==> src/rtl/l2_cache_ctrl_nway_if.sv <==
// Bundle between the L2 control FSM and its surroundings (CPU port, tag/data datapath, memory port).
// The master modport is the controller; the slave modport is the CPU/datapath/memory side.
interface l2_cache_ctrl_nway_if #(
  parameter int WAYS = 4
);
  localparam int WIDX = $clog2(WAYS);

  // Handshakes: a CPU request is valid while exactly one of mem_read/mem_write is high and is held
  // until the single-cycle mem_resp; pmem_read/pmem_write are held until the single-cycle pmem_resp.
  logic            mem_read;
  logic            mem_write;
  logic            mem_resp;
  logic [WAYS-1:0] hit;
  logic [WAYS-1:0] valid_in;
  logic [WAYS-1:0] dirty_in;
  logic [WIDX-1:0] lru_way;
  logic            load_lru;
  logic [WIDX-1:0] mru_way;
  logic [WAYS-1:0] load_tag;
  logic [WAYS-1:0] load_valid;
  logic [WAYS-1:0] load_dirty;
  logic [WAYS-1:0] load_data;
  logic            dirty_set;
  logic            data_in_sel;
  logic [WIDX-1:0] data_way_sel;
  logic            pmemaddr_sel;
  logic            pmem_read;
  logic            pmem_write;
  logic            pmem_resp;
  logic            multi_hit_err;
  logic [1:0]      state_dbg;

  modport master (
    input  mem_read, mem_write, hit, valid_in, dirty_in, lru_way, pmem_resp,
    output mem_resp, load_lru, mru_way, load_tag, load_valid, load_dirty, load_data,
           dirty_set, data_in_sel, data_way_sel, pmemaddr_sel, pmem_read, pmem_write,
           multi_hit_err, state_dbg
  );

  modport slave (
    output mem_read, mem_write, hit, valid_in, dirty_in, lru_way, pmem_resp,
    input  mem_resp, load_lru, mru_way, load_tag, load_valid, load_dirty, load_data,
           dirty_set, data_in_sel, data_way_sel, pmemaddr_sel, pmem_read, pmem_write,
           multi_hit_err, state_dbg
  );
endinterface

==> src/rtl/l2_cache_ctrl_nway.sv <==
// N-way set-associative write-back L2 control FSM: PROCESS, WRITE_BACK, FETCH.
// Optional macro L2_INVALID_FIRST_EN: miss victim is the lowest invalid way when one exists.
module l2_cache_ctrl_nway #(
  parameter int WAYS = 4
) (
  input logic                  clk,
  input logic                  rst,
  l2_cache_ctrl_nway_if.master bus
);
  localparam int WIDX = $clog2(WAYS);

  typedef enum logic [1:0] {
    PROCESS    = 2'd0,
    WRITE_BACK = 2'd1,
    FETCH      = 2'd2
  } state_t;

  state_t          state_q, state_d;
  logic [WIDX-1:0] victim_q, victim_d;
  logic [WIDX-1:0] victim;
  logic [WIDX-1:0] hit_way;
  logic            multi_hit_q, multi_hit_d;
  logic            multi_hit;
  logic            seen;
  logic            req;
  logic            any_hit;
  logic            need_wb;
  logic [WAYS-1:0] hit_oh;
  logic [WAYS-1:0] victim_oh;

  assign req               = bus.mem_read ^ bus.mem_write;
  assign any_hit           = |bus.hit;
  assign hit_oh            = WAYS'(1) << hit_way;
  assign victim_oh         = WAYS'(1) << victim_q;
  assign bus.multi_hit_err = multi_hit_q;
  assign bus.state_dbg     = state_q;

  // Lowest-index hit wins; any further hit bit flags a tag-array inconsistency.
  always_comb begin
    hit_way   = '0;
    multi_hit = 1'b0;
    seen      = 1'b0;
    for (int i = 0; i < WAYS; i++) begin
      if (bus.hit[i]) begin
        if (seen) begin
          multi_hit = 1'b1;
        end else begin
          hit_way = WIDX'(i);
          seen    = 1'b1;
        end
      end
    end
  end

`ifdef L2_INVALID_FIRST_EN
  always_comb begin
    victim = bus.lru_way;
    for (int i = WAYS - 1; i >= 0; i--) begin
      if (!bus.valid_in[i]) victim = WIDX'(i);
    end
  end
`else
  always_comb begin
    victim = bus.lru_way;
  end
`endif

  // An invalid victim holds nothing worth saving, whichever way it was picked.
  assign need_wb = bus.valid_in[victim] & bus.dirty_in[victim];

  always_comb begin
    state_d          = state_q;
    victim_d         = victim_q;
    multi_hit_d      = multi_hit_q;
    bus.mem_resp     = 1'b0;
    bus.load_lru     = 1'b0;
    bus.mru_way      = '0;
    bus.load_tag     = '0;
    bus.load_valid   = '0;
    bus.load_dirty   = '0;
    bus.load_data    = '0;
    bus.dirty_set    = 1'b0;
    bus.data_in_sel  = 1'b0;
    bus.data_way_sel = '0;
    bus.pmemaddr_sel = 1'b0;
    bus.pmem_read    = 1'b0;
    bus.pmem_write   = 1'b0;
    case (state_q)
      PROCESS: begin
        if (req) begin
          if (any_hit) begin
            bus.mem_resp     = 1'b1;
            bus.load_lru     = 1'b1;
            bus.mru_way      = hit_way;
            bus.data_way_sel = hit_way;
            if (bus.mem_write) begin
              bus.load_data = hit_oh;
              bus.load_dirty = hit_oh;
              bus.dirty_set = 1'b1;
            end
            if (multi_hit) multi_hit_d = 1'b1;
          end else begin
            victim_d = victim;
            state_d  = need_wb ? WRITE_BACK : FETCH;
          end
        end
      end
      WRITE_BACK: begin
        bus.pmem_write   = 1'b1;
        bus.pmemaddr_sel = 1'b1;
        bus.data_way_sel = victim_q;
        if (bus.pmem_resp) state_d = FETCH;
      end
      FETCH: begin
        bus.pmem_read = 1'b1;
        // The line is installed clean; the replayed request then hits in PROCESS.
        if (bus.pmem_resp) begin
          bus.load_data   = victim_oh;
          bus.load_tag    = victim_oh;
          bus.load_valid  = victim_oh;
          bus.load_dirty  = victim_oh;
          bus.data_in_sel = 1'b1;
          state_d         = PROCESS;
        end
      end
      default: state_d = PROCESS;
    endcase
  end

  always_ff @(posedge clk) begin
    if (rst) begin
      state_q     <= PROCESS;
      victim_q    <= '0;
      multi_hit_q <= 1'b0;
    end else begin
      state_q     <= state_d;
      victim_q    <= victim_d;
      multi_hit_q <= multi_hit_d;
    end
  end
endmodule

==> src/flat_wrapper.sv <==
// flat-port wrapper written by rule: the top's interface ports become plain ports
module l2_cache_ctrl_nway_flat 
#(
  parameter int WAYS = 4
)
  (clk, rst, bus_mem_read, bus_mem_write, bus_hit, bus_valid_in, bus_dirty_in, bus_lru_way, bus_pmem_resp, bus_mem_resp, bus_load_lru, bus_mru_way, bus_load_tag, bus_load_valid, bus_load_dirty, bus_load_data, bus_dirty_set, bus_data_in_sel, bus_data_way_sel, bus_pmemaddr_sel, bus_pmem_read, bus_pmem_write, bus_multi_hit_err, bus_state_dbg);
  l2_cache_ctrl_nway_if #(.WAYS(WAYS)) bus_i ();
  input logic clk;
  input logic rst;
  input wire logic [$bits(bus_i.mem_read)-1:0] bus_mem_read;
  input wire logic [$bits(bus_i.mem_write)-1:0] bus_mem_write;
  input wire logic [$bits(bus_i.hit)-1:0] bus_hit;
  input wire logic [$bits(bus_i.valid_in)-1:0] bus_valid_in;
  input wire logic [$bits(bus_i.dirty_in)-1:0] bus_dirty_in;
  input wire logic [$bits(bus_i.lru_way)-1:0] bus_lru_way;
  input wire logic [$bits(bus_i.pmem_resp)-1:0] bus_pmem_resp;
  output wire logic [$bits(bus_i.mem_resp)-1:0] bus_mem_resp;
  output wire logic [$bits(bus_i.load_lru)-1:0] bus_load_lru;
  output wire logic [$bits(bus_i.mru_way)-1:0] bus_mru_way;
  output wire logic [$bits(bus_i.load_tag)-1:0] bus_load_tag;
  output wire logic [$bits(bus_i.load_valid)-1:0] bus_load_valid;
  output wire logic [$bits(bus_i.load_dirty)-1:0] bus_load_dirty;
  output wire logic [$bits(bus_i.load_data)-1:0] bus_load_data;
  output wire logic [$bits(bus_i.dirty_set)-1:0] bus_dirty_set;
  output wire logic [$bits(bus_i.data_in_sel)-1:0] bus_data_in_sel;
  output wire logic [$bits(bus_i.data_way_sel)-1:0] bus_data_way_sel;
  output wire logic [$bits(bus_i.pmemaddr_sel)-1:0] bus_pmemaddr_sel;
  output wire logic [$bits(bus_i.pmem_read)-1:0] bus_pmem_read;
  output wire logic [$bits(bus_i.pmem_write)-1:0] bus_pmem_write;
  output wire logic [$bits(bus_i.multi_hit_err)-1:0] bus_multi_hit_err;
  output wire logic [$bits(bus_i.state_dbg)-1:0] bus_state_dbg;
  assign bus_i.mem_read = bus_mem_read;
  assign bus_i.mem_write = bus_mem_write;
  assign bus_i.hit = bus_hit;
  assign bus_i.valid_in = bus_valid_in;
  assign bus_i.dirty_in = bus_dirty_in;
  assign bus_i.lru_way = bus_lru_way;
  assign bus_i.pmem_resp = bus_pmem_resp;
  assign bus_mem_resp = bus_i.mem_resp;
  assign bus_load_lru = bus_i.load_lru;
  assign bus_mru_way = bus_i.mru_way;
  assign bus_load_tag = bus_i.load_tag;
  assign bus_load_valid = bus_i.load_valid;
  assign bus_load_dirty = bus_i.load_dirty;
  assign bus_load_data = bus_i.load_data;
  assign bus_dirty_set = bus_i.dirty_set;
  assign bus_data_in_sel = bus_i.data_in_sel;
  assign bus_data_way_sel = bus_i.data_way_sel;
  assign bus_pmemaddr_sel = bus_i.pmemaddr_sel;
  assign bus_pmem_read = bus_i.pmem_read;
  assign bus_pmem_write = bus_i.pmem_write;
  assign bus_multi_hit_err = bus_i.multi_hit_err;
  assign bus_state_dbg = bus_i.state_dbg;
  l2_cache_ctrl_nway #(.WAYS(WAYS)) u_core (.clk(clk), .rst(rst), .bus(bus_i));
endmodule
==> config.mk <==
export PLATFORM = ihp-sg13g2
export DESIGN_NAME = l2_cache_ctrl_nway_flat
export DESIGN_NICKNAME = d
export VERILOG_FILES = /design/src/rtl/l2_cache_ctrl_nway_if.sv /design/src/rtl/l2_cache_ctrl_nway.sv /design/src/flat_wrapper.sv
export SDC_FILE = /design/constraint.sdc
export NUM_CORES = 1
export LEC_CHECK = 0
export BUFFER_PORTS_ARGS = -buffer_cell sg13g2_buf_2
export CAP_MARGIN = 40
export CORE_AREA = 20 20 83 86
export DETAILED_ROUTE_END_ITERATION = 16
export DIE_AREA = 0 0 103 106
export SLEW_MARGIN = 10
export SYNTH_ARGS = -nofsm -noshare
export SYNTH_HDL_FRONTEND = slang
export SYNTH_SLANG_ARGS = --single-unit
==> constraint.sdc <==
create_clock -name clk -period 0.9 [get_ports clk]
set_input_delay 0 -clock clk [delete_from_list [all_inputs] [get_ports clk]]
set_output_delay 0 -clock clk [all_outputs]
set_load 0.01 [all_outputs]
== Word level (Yosys, flattened, before mapping) ==
Cells that the tools add are included.

* Bits of input ports: 19
* Register bits: 5
* Output and inout bits: 30
* Logic and storage cells: 66

* Bitwise logic cells: 3
* Eq/ne operators: 6
* Shift-type cells: 2
* Order comparisons: 1
* Multiplexer cells: 46
* Reductions and logical operators: 5

{| class="wikitable"
|+ Operator list
! operator !! count
|-
| 2-bit 2-to-1 mux || 13
|-
| 1-bit 2-to-1 mux || 23
|-
| 4-bit 2-to-1 mux || 5
|-
| 4-bit one-hot mux with 2 select lines || 1
|-
| 4-bit AND reduction || 2
|-
| 1-bit by 2-bit << shifter with 4-bit output (first input constant) || 2
|-
| 2-bit != test (second input constant) || 3
|-
| 2-bit one-hot mux with 3 select lines || 1
|-
| 1-bit binary-select mux with 2-bit select || 2
|-
| 2-bit one-hot mux with 2 select lines || 1
|-
| 4-bit OR reduction || 1
|-
| 2-bit by 3-bit < comparator with 1-bit output (second input constant) || 1
|-
| 3-bit AND reduction || 1
|-
| 2-bit by 1-bit == test with 1-bit output (second input constant) || 1
|-
| 2-bit == test (second input constant) || 1
|-
| 2-bit logical NOT || 1
|-
| 2-bit by 1-bit != test with 1-bit output (second input constant) || 1
|-
| 1-bit AND || 1
|-
| 1-bit NOT || 1
|-
| 1-bit bitwise XOR || 1
|}

== Logic depth before layout (Yosys ltp) ==
Gate-level depths: netlist (run 1).

* Word-level depth: 12
* Mapped depth: 6
* Gate-level depth less buffers: 5

== Worst setup path after synthesis (run 1) ==
No wires, ideal clock.

* Path kind: reg2out
* Start: register u_core.state_q[1] (netlist: u_core.bus.state_dbg[1])
* End: output bus_load_dirty[3]
* Arrival time: 995 ps
* Data required time: 900 ps
* Stages on the path, launching flop included: 7
* Buffers on the path: 1
* Path slack: -95 ps
* Cells stage by stage: dfrbpq_1 > nor2b_1 > nand2_1 > inv_1 > and3_1 > a21o_1 > buf_1

* Word-level cells in the longest chain between the ends: 2
* Elaborated cells between the ends (all ways): 3
* Those cells by class: eq/ne (1); mux (1); reduce/logical (1)

{| class="wikitable"
|+ Ends and longest elaborated chain
! element !! RTL line !! text
|-
| start: declaration || l2_cache_ctrl_nway.sv:18 || <nowiki>state_t state_q, state_d;</nowiki>
|-
| start signal: assignment || l2_cache_ctrl_nway.sv:136 || <nowiki>state_q <= state_d;</nowiki>
|-
| 2-bit == test or 2-bit logical NOT (tied branches) || n/a ||
|-
| 4-bit one-hot mux with 2 select lines * || n/a ||
|-
| end: declaration || flat_wrapper.sv:22 || <nowiki>output wire logic [$bits(bus_i.load_dirty)-1:0] bus_load_dirty;</nowiki>
|}

Mark *: on every way between the ends. The rest lies on a longest branch, timed or not.

== Worst setup path after layout (run 1) ==
* Start: register u_core.state_q[1] (netlist: u_core.bus.state_dbg[1])
* End: output bus_data_way_sel[1]

* Word-level cells in the longest chain between the ends: 2
* Elaborated cells between the ends (all ways): 3
* Those cells by class: eq/ne (1); mux (1); reduce/logical (1)

{| class="wikitable"
|+ Ends and longest elaborated chain
! element !! RTL line !! text
|-
| 2-bit by 1-bit == test with 1-bit output or 2-bit logical NOT (tied branches) || l2_cache_ctrl_nway.sv:88 || <nowiki>case (state_q)</nowiki>
|-
| 2-bit one-hot mux with 2 select lines * || l2_cache_ctrl_nway.sv:88 ||
|-
| end: declaration || flat_wrapper.sv:26 || <nowiki>output wire logic [$bits(bus_i.data_way_sel)-1:0] bus_data_way_sel;</nowiki>
|}

Marks and branches as above.

==> results of run 1 <==
cell type report:
class                   count  area (sq um)
fillers                   248          2080
clock buffers               3          27.2
clock inverters             1          5.44
flip-flops and latches      5           249
multi-input cells          58           688
inverters                   6          36.3
tie cells                   5          36.3
repair buffers             69           651
cells in the mapped netlist (2+ instances only):
cell type  number
buf_1          10
nor2_1          8
a21o_1          6
inv_1           6
nor3_1          6
dfrbpq_1        5
nand3b_1        5
nor2b_1         5
nand2_1         4
a21oi_1         3
and2_1          3
and3_1          2
mux2_1          2
nor4_2          2
o21ai_1         2
what timing repair did:
item | 4_1_cts | 5_1_grt
setup buffers | 10 | 3
hold buffers | 1 | 0
hold endpoints to repair | 2 | 0
setup endpoints to repair | 15 | 27
pin swaps | 6 | 7
resized for setup | 8 | 13
placed cells by master, fill, tap and decap left out, types with 3 or more instances in the layout:
cell / count
buf_2: 54
buf_1: 14
a21o_1: 6
nor2_1: 5
inv_1: 5
nand3b_1: 5
tiehi: 5
nor3_2: 4
nor2_2: 3
nor2b_1: 3
nor3_1: 3
nor4_2: 3
and2_1: 3
nand2_1: 3
a21oi_1: 3
buf_8: 3
dfrbpq_1: 3
power by group through the flow:
stage,clock [mW],combinational [mW],sequential (mW)
after global routing,0.150,0.195,0.313
after detailed placement,0,0.155,0.316
after global placement,0,0.151,0.316
after floorplan,0,0.0697,0.318
after CTS,0.131,0.166,0.313
final,0.130,0.177,0.313
flip-flops by register name, indices dropped and copies added (netlist names):
name	flops
u_core.bus.state_dbg	2
u_core.victim_q	2
u_core.bus.multi_hit_err	1
path summary, 6_finish.rpt:
check	to	cells after the start	slack (ns)
worst max-delay path	bus_data_way_sel[1]	6	-0.05
worst min-delay path	u_core.bus.state_dbg[1]	3	0.12
worst max register to register	u_core.victim_q[0]	5	-0.01
worst min register to register	u_core.bus.multi_hit_err	2	0.28
metal layers:
layer	track usage [%]	vias to the layer above	wire, um
Metal1	-	402	-
Metal2	10.5	337	1690
Metal3	7.83	8	1800
Metal4	0	0	41
Metal5	0	-	0
worst min-delay path, stage by stage:
cell	delay [ns]
buf_2	0.08
o21ai_1	0.06
and4_1	0.09
metrics by stage:
stage	utilization, %	cells	hold WS (ns)	worst slack, ns	power, mW
after floorplan	-	84	0.0330	-0.00109	0.387
after CTS	42.1	144	0.113	-0.0493	0.611
final	44.9	147	0.120	-0.0544	0.620
after global routing	44.9	147	0.110	-0.148	0.658
after global placement	38.0	129	0.133	0.0672	0.467
after detailed placement	38.0	129	0.133	0.0346	0.471
kinds of logic (layout without fill, tap and decap cells):
family,count (synthesis),in the layout
AND/OR/NAND/NOR,42,42
buffers and inverters,16,79
AO/OA/AOI/OAI,13,13
flip-flops,5,5
multiplexers,2,2
other,1,5
XOR/XNOR,1,1
==> results.yml, run 1 <==
status:
  status: "finished, violations left"
  violations: "setup timing"
floorplanning:
  n_tap_cell: 0
  coreArea_sq_um: 3770
  io_pins: 49
  initial_core_util_pct: 26.1
  die_width_um: 103
  dieArea_sq_um: 10900
  rows: 16
  fp.dieH_um: 106
routing:
  routed_wl_um: 3520
  num_vias: 747
  final_antenna_net_count: 0
  detail_route.wl_per_cell_um: 24.0
  drc: 0
  first_pass_iters: 5
  drt_iter0_drc: 55
  vias_per_cell: 5.08
critical_path:
  endpoint_kind: "primary output"
  timing.rr.start: "u_core.bus.state_dbg[0]"
  cp_max_fo: 4
  critPathKind: "flop to primary output"
  cp-startpoint: "u_core.bus.state_dbg[1]"
  critPathBufInv: 2
  cpLargestDelayFamily: "simple AND/OR/NAND/NOR gates"
  crit_required_ns: 0.90
  cp_slowest_cell: "dfrbpq_2"
  crit_top_cell: "buf_2"
  path_cells: "nor2_2 > buf_2 > nand2b_2 > nor4_2 > a21o_1 > buf_2"
  cp-start-kind: "flop"
  critPathMaxStageDelay_ns: 0.20
  worstPathArrival_ns: 0.95
hold_path:
  hold_path_startpoint: "bus_pmem_resp"
  min_path_type: "primary input to flop"
yosys:
  synth_comb_area_leader: "simple AND/OR/NAND/NOR gates"
  synthSimpleGateAreaFrac_pct: 43.6
  yosysTopAreaCellShare_pct: 24.9
  yosys_warnings: 1
  yosys_most_used_dff: "dfrbpq_1"
  synth_compound_area_share_pct: 14.9
  ys_ff_latch: 5
  ys_types: 26
  synth_area_sq_um: 985
  synthXorXnorAreaFrac_pct: 1.47
  muxShareOfSynthArea_pct: 3.68
  synthTopCellsByArea: "dfrbpq_1, a21o_1, buf_1"
  seq_area_frac_synth_pct: 24.9
  netlist_instances: 80
  synth_top_area_cell: "dfrbpq_1"
  avgSynthCellArea_sq_um: 12.3
grt:
  grt_pass1_wl_um: 5280
  grt_usage_pct: 4.50
  overflow: 0
  grt_start_max_net_pins: 8
  grt_pass1_vias: 811
  grt_antenna_before_repair: 0
finish:
  area_growth_pct: 71.8
  drive_above_1_share_pct: 51.0
  layout.nets: 167
  diodes: 0
  finalInstanceArea_sq_um: 1690
place:
  io_buffers: 48
  dpl.hpwl_um: 3000
  dpl_cell_area_sq_um: 1430
  place.gp.congestion: 0.573
clocking:
  h-tree-depth: 1
  cts_tree: "done"
  cts_buffer_depth: 2
  clkSinkCount: 5
  clk_latency_ns: 0.15
  cts_made_buffers: 3
  clk_pin_slew_ns: 0.03
  cts_root_buf: "buf_2"
power_and_ir_drop:
  sw_frac_of_total_pct: 24.9
  pwr-share-clk_pct: 21.0
  seq_power_share_pct: 50.4
  power_density_nw_per_um2: 366
  power.net_switching_mw: 0.154
  comb_power_share_pct: 28.6
  p_int_mw: 0.465
  power.leakage_nw: 140
  ir_drop_uv: 3050
sta:
  fin_crit_sh_pct: 106
  period_needed_ns: 0.954
  tns_ns: -0.291
  max_freq_mhz: 1050
  skew_ns: 0.0105
  fin_ws_ns: -0.0544
  rsz0062_at_grt: "true"
  slew_headroom_pct: 91.3
  drv_fanout: 0
  worst_pin_slew_ns: 0.217
  slew_viol_final: 0
  final-setup-viol-count: 14
  hold_viol: 0
job:
  maxCapViolCount: 0
No activity file was read; power rests on OpenSTA's default activity.
==> run 2, diff against run 1 <==
- MAX_ROUTING_LAYER: default -> Metal4
==> results.yml, run 2 (synthesis results as in run 1) <==
status:
  status: "finished, violations left"
  violations: "setup timing"
finish:
  area_growth_pct: 71.8
  layout.nets: 167
  drive_above_1_share_pct: 51.0
  layout_common_cells: "buf_2, buf_1, a21o_1"
  diodes: 0
  stdcell_count: 147
  layout_commonest_cell: "buf_2"
sta:
  drv_fanout: 0
  hold_viol: 0
  rsz0062_at_grt: "true"
  tns_ns: -0.291
  final-setup-viol-count: 14
  skew_ns: 0.0105
  worst_hold_slack_ns: 0.118
  slew_headroom_pct: 91.4
  fin_ws_ns: -0.0496
  max_freq_mhz: 1050
  fin_crit_sh_pct: 106
  period_needed_ns: 0.950
  slew_viol_final: 0
  worst_pin_slew_ns: 0.216
place:
  io_buffers: 48
  dpl.hpwl_um: 3000
  place.gp.congestion: 0.717
  place_inst: 129
floorplanning:
  dieArea_sq_um: 10900
  initial_core_util_pct: 26.1
  io_pins: 49
  coreArea_sq_um: 3770
  fp.dieH_um: 106
  rows: 16
  n_tap_cell: 0
  die_width_um: 103
routing:
  routed_wl_um: 3540
  drc: 0
  num_vias: 745
  vias_per_cell: 5.07
  first_pass_iters: 4
  detail_route.wl_per_cell_um: 24.1
  drt_iter0_drc: 48
  final_antenna_net_count: 0
critical_path:
  crit_required_ns: 0.90
  critPathKind: "flop to primary output"
  crit_top_cell: "buf_2"
  r2r_end: "u_core.victim_q[0]"
  critPathBufInv: 2
  cp.depth: 6
  cp_max_fo: 4
  path_cells: "nor2_2 > buf_2 > nand2b_2 > nor4_2 > a21o_1 > buf_2"
  endpoint_kind: "primary output"
  timing.rr.start: "u_core.bus.state_dbg[0]"
  worstPathArrival_ns: 0.95
  cp-endpoint: "bus_data_way_sel[1]"
  cp-startpoint: "u_core.bus.state_dbg[1]"
  critPathMaxStageDelay_ns: 0.20
  ff2ff_path_depth: 5
  cp-start-kind: "flop"
  cpLargestDelayFamily: "simple AND/OR/NAND/NOR gates"
  cp_slowest_cell: "dfrbpq_2"
  r2r_slack_ns: -0.01
grt:
  grt_pass1_vias: 816
  grt_pass1_wl_um: 5280
  grt_start_max_net_pins: 8
  grt_usage_pct: 6.33
  grt_antenna_before_repair: 0
  overflow: 0
job:
  maxCapViolCount: 0
clocking:
  h-tree-depth: 1
  clk_pin_slew_ns: 0.03
  cts_made_buffers: 3
  cts_buffer_depth: 2
  clk_latency_ns: 0.15
  cts_tree: "done"
  cts_root_buf: "buf_2"
  clkSinkCount: 5
hold_path:
  min_path_type: "primary input to flop"
  worstHoldPathCells: 3
power_and_ir_drop:
  power.leakage_nw: 140
  power_density_nw_per_um2: 367
  ir_drop_uv: 3060
## run 2: cell counts in the layout (fill, tap and decap cells not counted)
Identical to the previous run, type by type.
## run 2: final cells by class
cell class                      count  area [sq um]
Tie cell                            5          36.3
Sequential cell                     5           249
Clock inverter                      1          5.44
Clock buffer                        3          27.2
Fill cell                         248          2080
Timing Repair Buffer               69           651
Inverter                            6          36.3
Multi-Input combinational cell     58           688
## run 2: how the worst min path moves through the flow
stage                   from                  endpoint  slack [ns]
4_1_cts        bus_pmem_resp   u_core.bus.state_dbg[1]        0.11
3_3_place_gp             rst  u_core.bus.multi_hit_err        0.13
6_report       bus_pmem_resp   u_core.bus.state_dbg[1]        0.12
2_1_floorplan     bus_hit[0]            bus_mru_way[1]        0.03
3_5_place_dp             rst  u_core.bus.multi_hit_err        0.13
5_1_grt        bus_pmem_resp   u_core.bus.state_dbg[1]        0.11
## run 2: repair_timing
action,4_1_cts,5_1_grt
hold endpoints to repair,2,0
hold buffers,1,0
endpoints found under the setup margin,15,27
setup buffers,10,3
pin swaps,6,7
resized for setup,8,13
## run 2: per-layer routing
layer	GRT usage, %	routed length, um
Metal2	10.6	1730
Metal5	-	0
Metal4	0	25
Metal3	7.83	1780
## run 2: worst register-to-register path: stages, from the launching register on
cell,delay (ns)
dfrbpq_2,0.20
buf_1,0.09
or2_1,0.13
nor3_2,0.12
mux2_1,0.19
and2_1,0.07
## run 2: where the power goes
| part | total [mW] | internal [mW] | switching [mW] |
|---|---|---|---|
| clock | 0.131 | 0.0688 | 0.0618 |
| sequential | 0.313 | 0.310 | 0.00316 |
| combinational | 0.177 | 0.0870 | 0.0903 |
| total | 0.621 | 0.465 | 0.155 |
## run 2: stage by stage
stage	cell area (sq um)	utilization [%]	setup slack (ns)	power, mW
floorplan	1020	-	-0.00109	0.387
global placement	1430	38.0	0.0672	0.467
detailed placement	1430	38.0	0.0346	0.471
CTS	1590	42.1	-0.0493	0.611
global route	1690	44.9	-0.147	0.658
finish	1690	44.9	-0.0496	0.621
==> run 3, diff against run 2 <==
- PLACE_DENSITY: default -> 0.52
- clock period: 0.9 -> 1.2 ns (I/O delays scaled with it)
==> results.yml, run 3 (synthesis results as in run 1) <==
status:
  status: "finished, final reports clean"
clocking:
  clk_pin_slew_ns: 0.04
  cts_tree: "done"
  h-tree-depth: 1
  cts_buffer_depth: 2
  clkSinkCount: 5
  cts_made_buffers: 3
  clk_latency_ns: 0.14
  cts_root_buf: "buf_2"
floorplanning:
  fp.dieH_um: 106
  n_tap_cell: 0
  coreArea_sq_um: 3770
  die_width_um: 103
  initial_core_util_pct: 26.1
  io_pins: 49
  rows: 16
  dieArea_sq_um: 10900
routing:
  detail_route.wl_per_cell_um: 24.5
  drt_iter0_drc: 35
  first_pass_iters: 4
  wl_metal4_um: 4
  num_vias: 703
  vias_per_cell: 5.33
  drc: 0
  wl_metal2_um: 1230
  routed_wl_um: 3240
  final_antenna_net_count: 0
  wl_metal3_um: 2010
place:
  io_buffers: 48
  dpl_cell_area_sq_um: 1410
  place.gp.congestion: 0.724
  dpl.hpwl_um: 2860
  detailedPlace.worstSlack_ns: 0.283
grt:
  grt_pass1_vias: 784
  overflow: 0
  grt_start_max_net_pins: 8
  grt_pass1_wl_um: 5020
  grt_usage_pct: 5.98
  grt_antenna_before_repair: 0
critical_path:
  crit_required_ns: 1.20
  endpoint_kind: "primary output"
  critPathKind: "flop to primary output"
  cp-startpoint: "u_core.bus.state_dbg[0]"
  path_cells: "buf_1 > nor2b_1 > nand2_2 > inv_1 > and3_1 > a21o_1 > buf_2"
  r2r_slack_ns: 0.30
  critPathMaxStageDelay_ns: 0.22
  cp-endpoint: "bus_load_data[3]"
  cpLargestDelayFamily: "simple AND/OR/NAND/NOR gates"
  timing.rr.start: "u_core.bus.state_dbg[0]"
  ff2ff_path_depth: 4
  cp_slowest_cell: "dfrbpq_1"
  cp_max_fo: 7
  r2r_end: "u_core.victim_q[0]"
  critPathBufInv: 3
  cp-start-kind: "flop"
  worstPathArrival_ns: 1.08
  cp.depth: 7
sta:
  worst_pin_slew_ns: 0.201
  hold_viol: 0
  slew_headroom_pct: 92.0
  fin_crit_sh_pct: 89.6
  slew_viol_final: 0
  fin_ws_ns: 0.124
  final-setup-viol-count: 0
  period_needed_ns: 1.08
  max_freq_mhz: 930
  drv_fanout: 0
  rsz0062_at_grt: "true"
  skew_ns: 0.00188
finish:
  final_util_pct: 38.8
  diodes: 0
  layout_commonest_cell: "buf_2"
  multiInputGateArea_sq_um: 631
  area_growth_pct: 48.8
  layout.nets: 152
  n_fill_cell: 269
  layout_common_cells: "buf_2, nor2_1, inv_1"
  seqCellArea_sq_um: 245
  finalInstanceArea_sq_um: 1470
  drive_above_1_share_pct: 41.7
power_and_ir_drop:
  power.leakage_nw: 148
  ir_drop_uv: 3970
  power_density_nw_per_um2: 303
job:
  maxCapViolCount: 0
hold_path:
  min_path_type: "primary input to flop"
==> run 3: worst min-delay path: stages <==
cell	delay [ns]
buf_2	0.08
o21ai_1	0.06
and4_1	0.09
==> run 3: layout make-up <==
class,instances,share of cell area [%]
clock inverters,1,0.371
clock buffers,3,1.86
multi-input cells,58,43.1
flip-flops and latches,5,16.7
tie cells,5,2.48
repair buffers,54,33.3
inverters,6,2.23
==> run 3: worst min path at each step <==
stage / to / from / cells after the start
detailed placement: u_core.bus.multi_hit_err / rst / 2
global route: u_core.bus.state_dbg[0] / bus_pmem_resp / 4
floorplan: bus_mru_way[1] / bus_hit[0] / 1
finish: u_core.bus.state_dbg[1] / bus_pmem_resp / 3
global placement: u_core.bus.multi_hit_err / rst / 2
CTS: u_core.bus.state_dbg[0] / bus_pmem_resp / 4
==> run 3: timing repair <==
item / in CTS / in global routing
endpoints found under the setup margin: 0 / 8
setup buffers: 0 / 0
endpoints found under the hold margin: 1 / 0
hold buffers: 1 / 0
resized for setup: 0 / 1
==> run 3: per-layer routing <==
metal / GRT usage [%] / up-vias / share of wire (%)
Metal1: - / 369 / -
Metal2: 8.32 / 332 / 38
Metal3: 8.59 / 2 / 62
Metal4: 0 / 0 / 0.12
Metal5: - / - / 0
==> run 3: where the power goes <==
part / internal, mW / switching [mW] / total, mW
clock: 0.0515 / 0.0410 / 0.0925
combinational: 0.0570 / 0.0594 / 0.116
sequential: 0.232 / 0.00259 / 0.235
total: 0.340 / 0.103 / 0.444
==> run 3: through the flow <==
| stage | power, mW | setup TNS (ns) | hold WS (ns) | instances |
|---|---|---|---|---|
| 6_report | 0.444 | 0 | 0.122 | 132 |
| 5_1_grt | 0.471 | -0.0918 | 0.121 | 132 |
| 4_1_cts | 0.448 | 0 | 0.108 | 132 |
| 3_5_place_dp | 0.351 | 0 | 0.138 | 127 |
| 3_3_place_gp | 0.351 | 0 | 0.133 | 127 |
| 2_1_floorplan | 0.290 | 0 | 0.0330 | 84 |
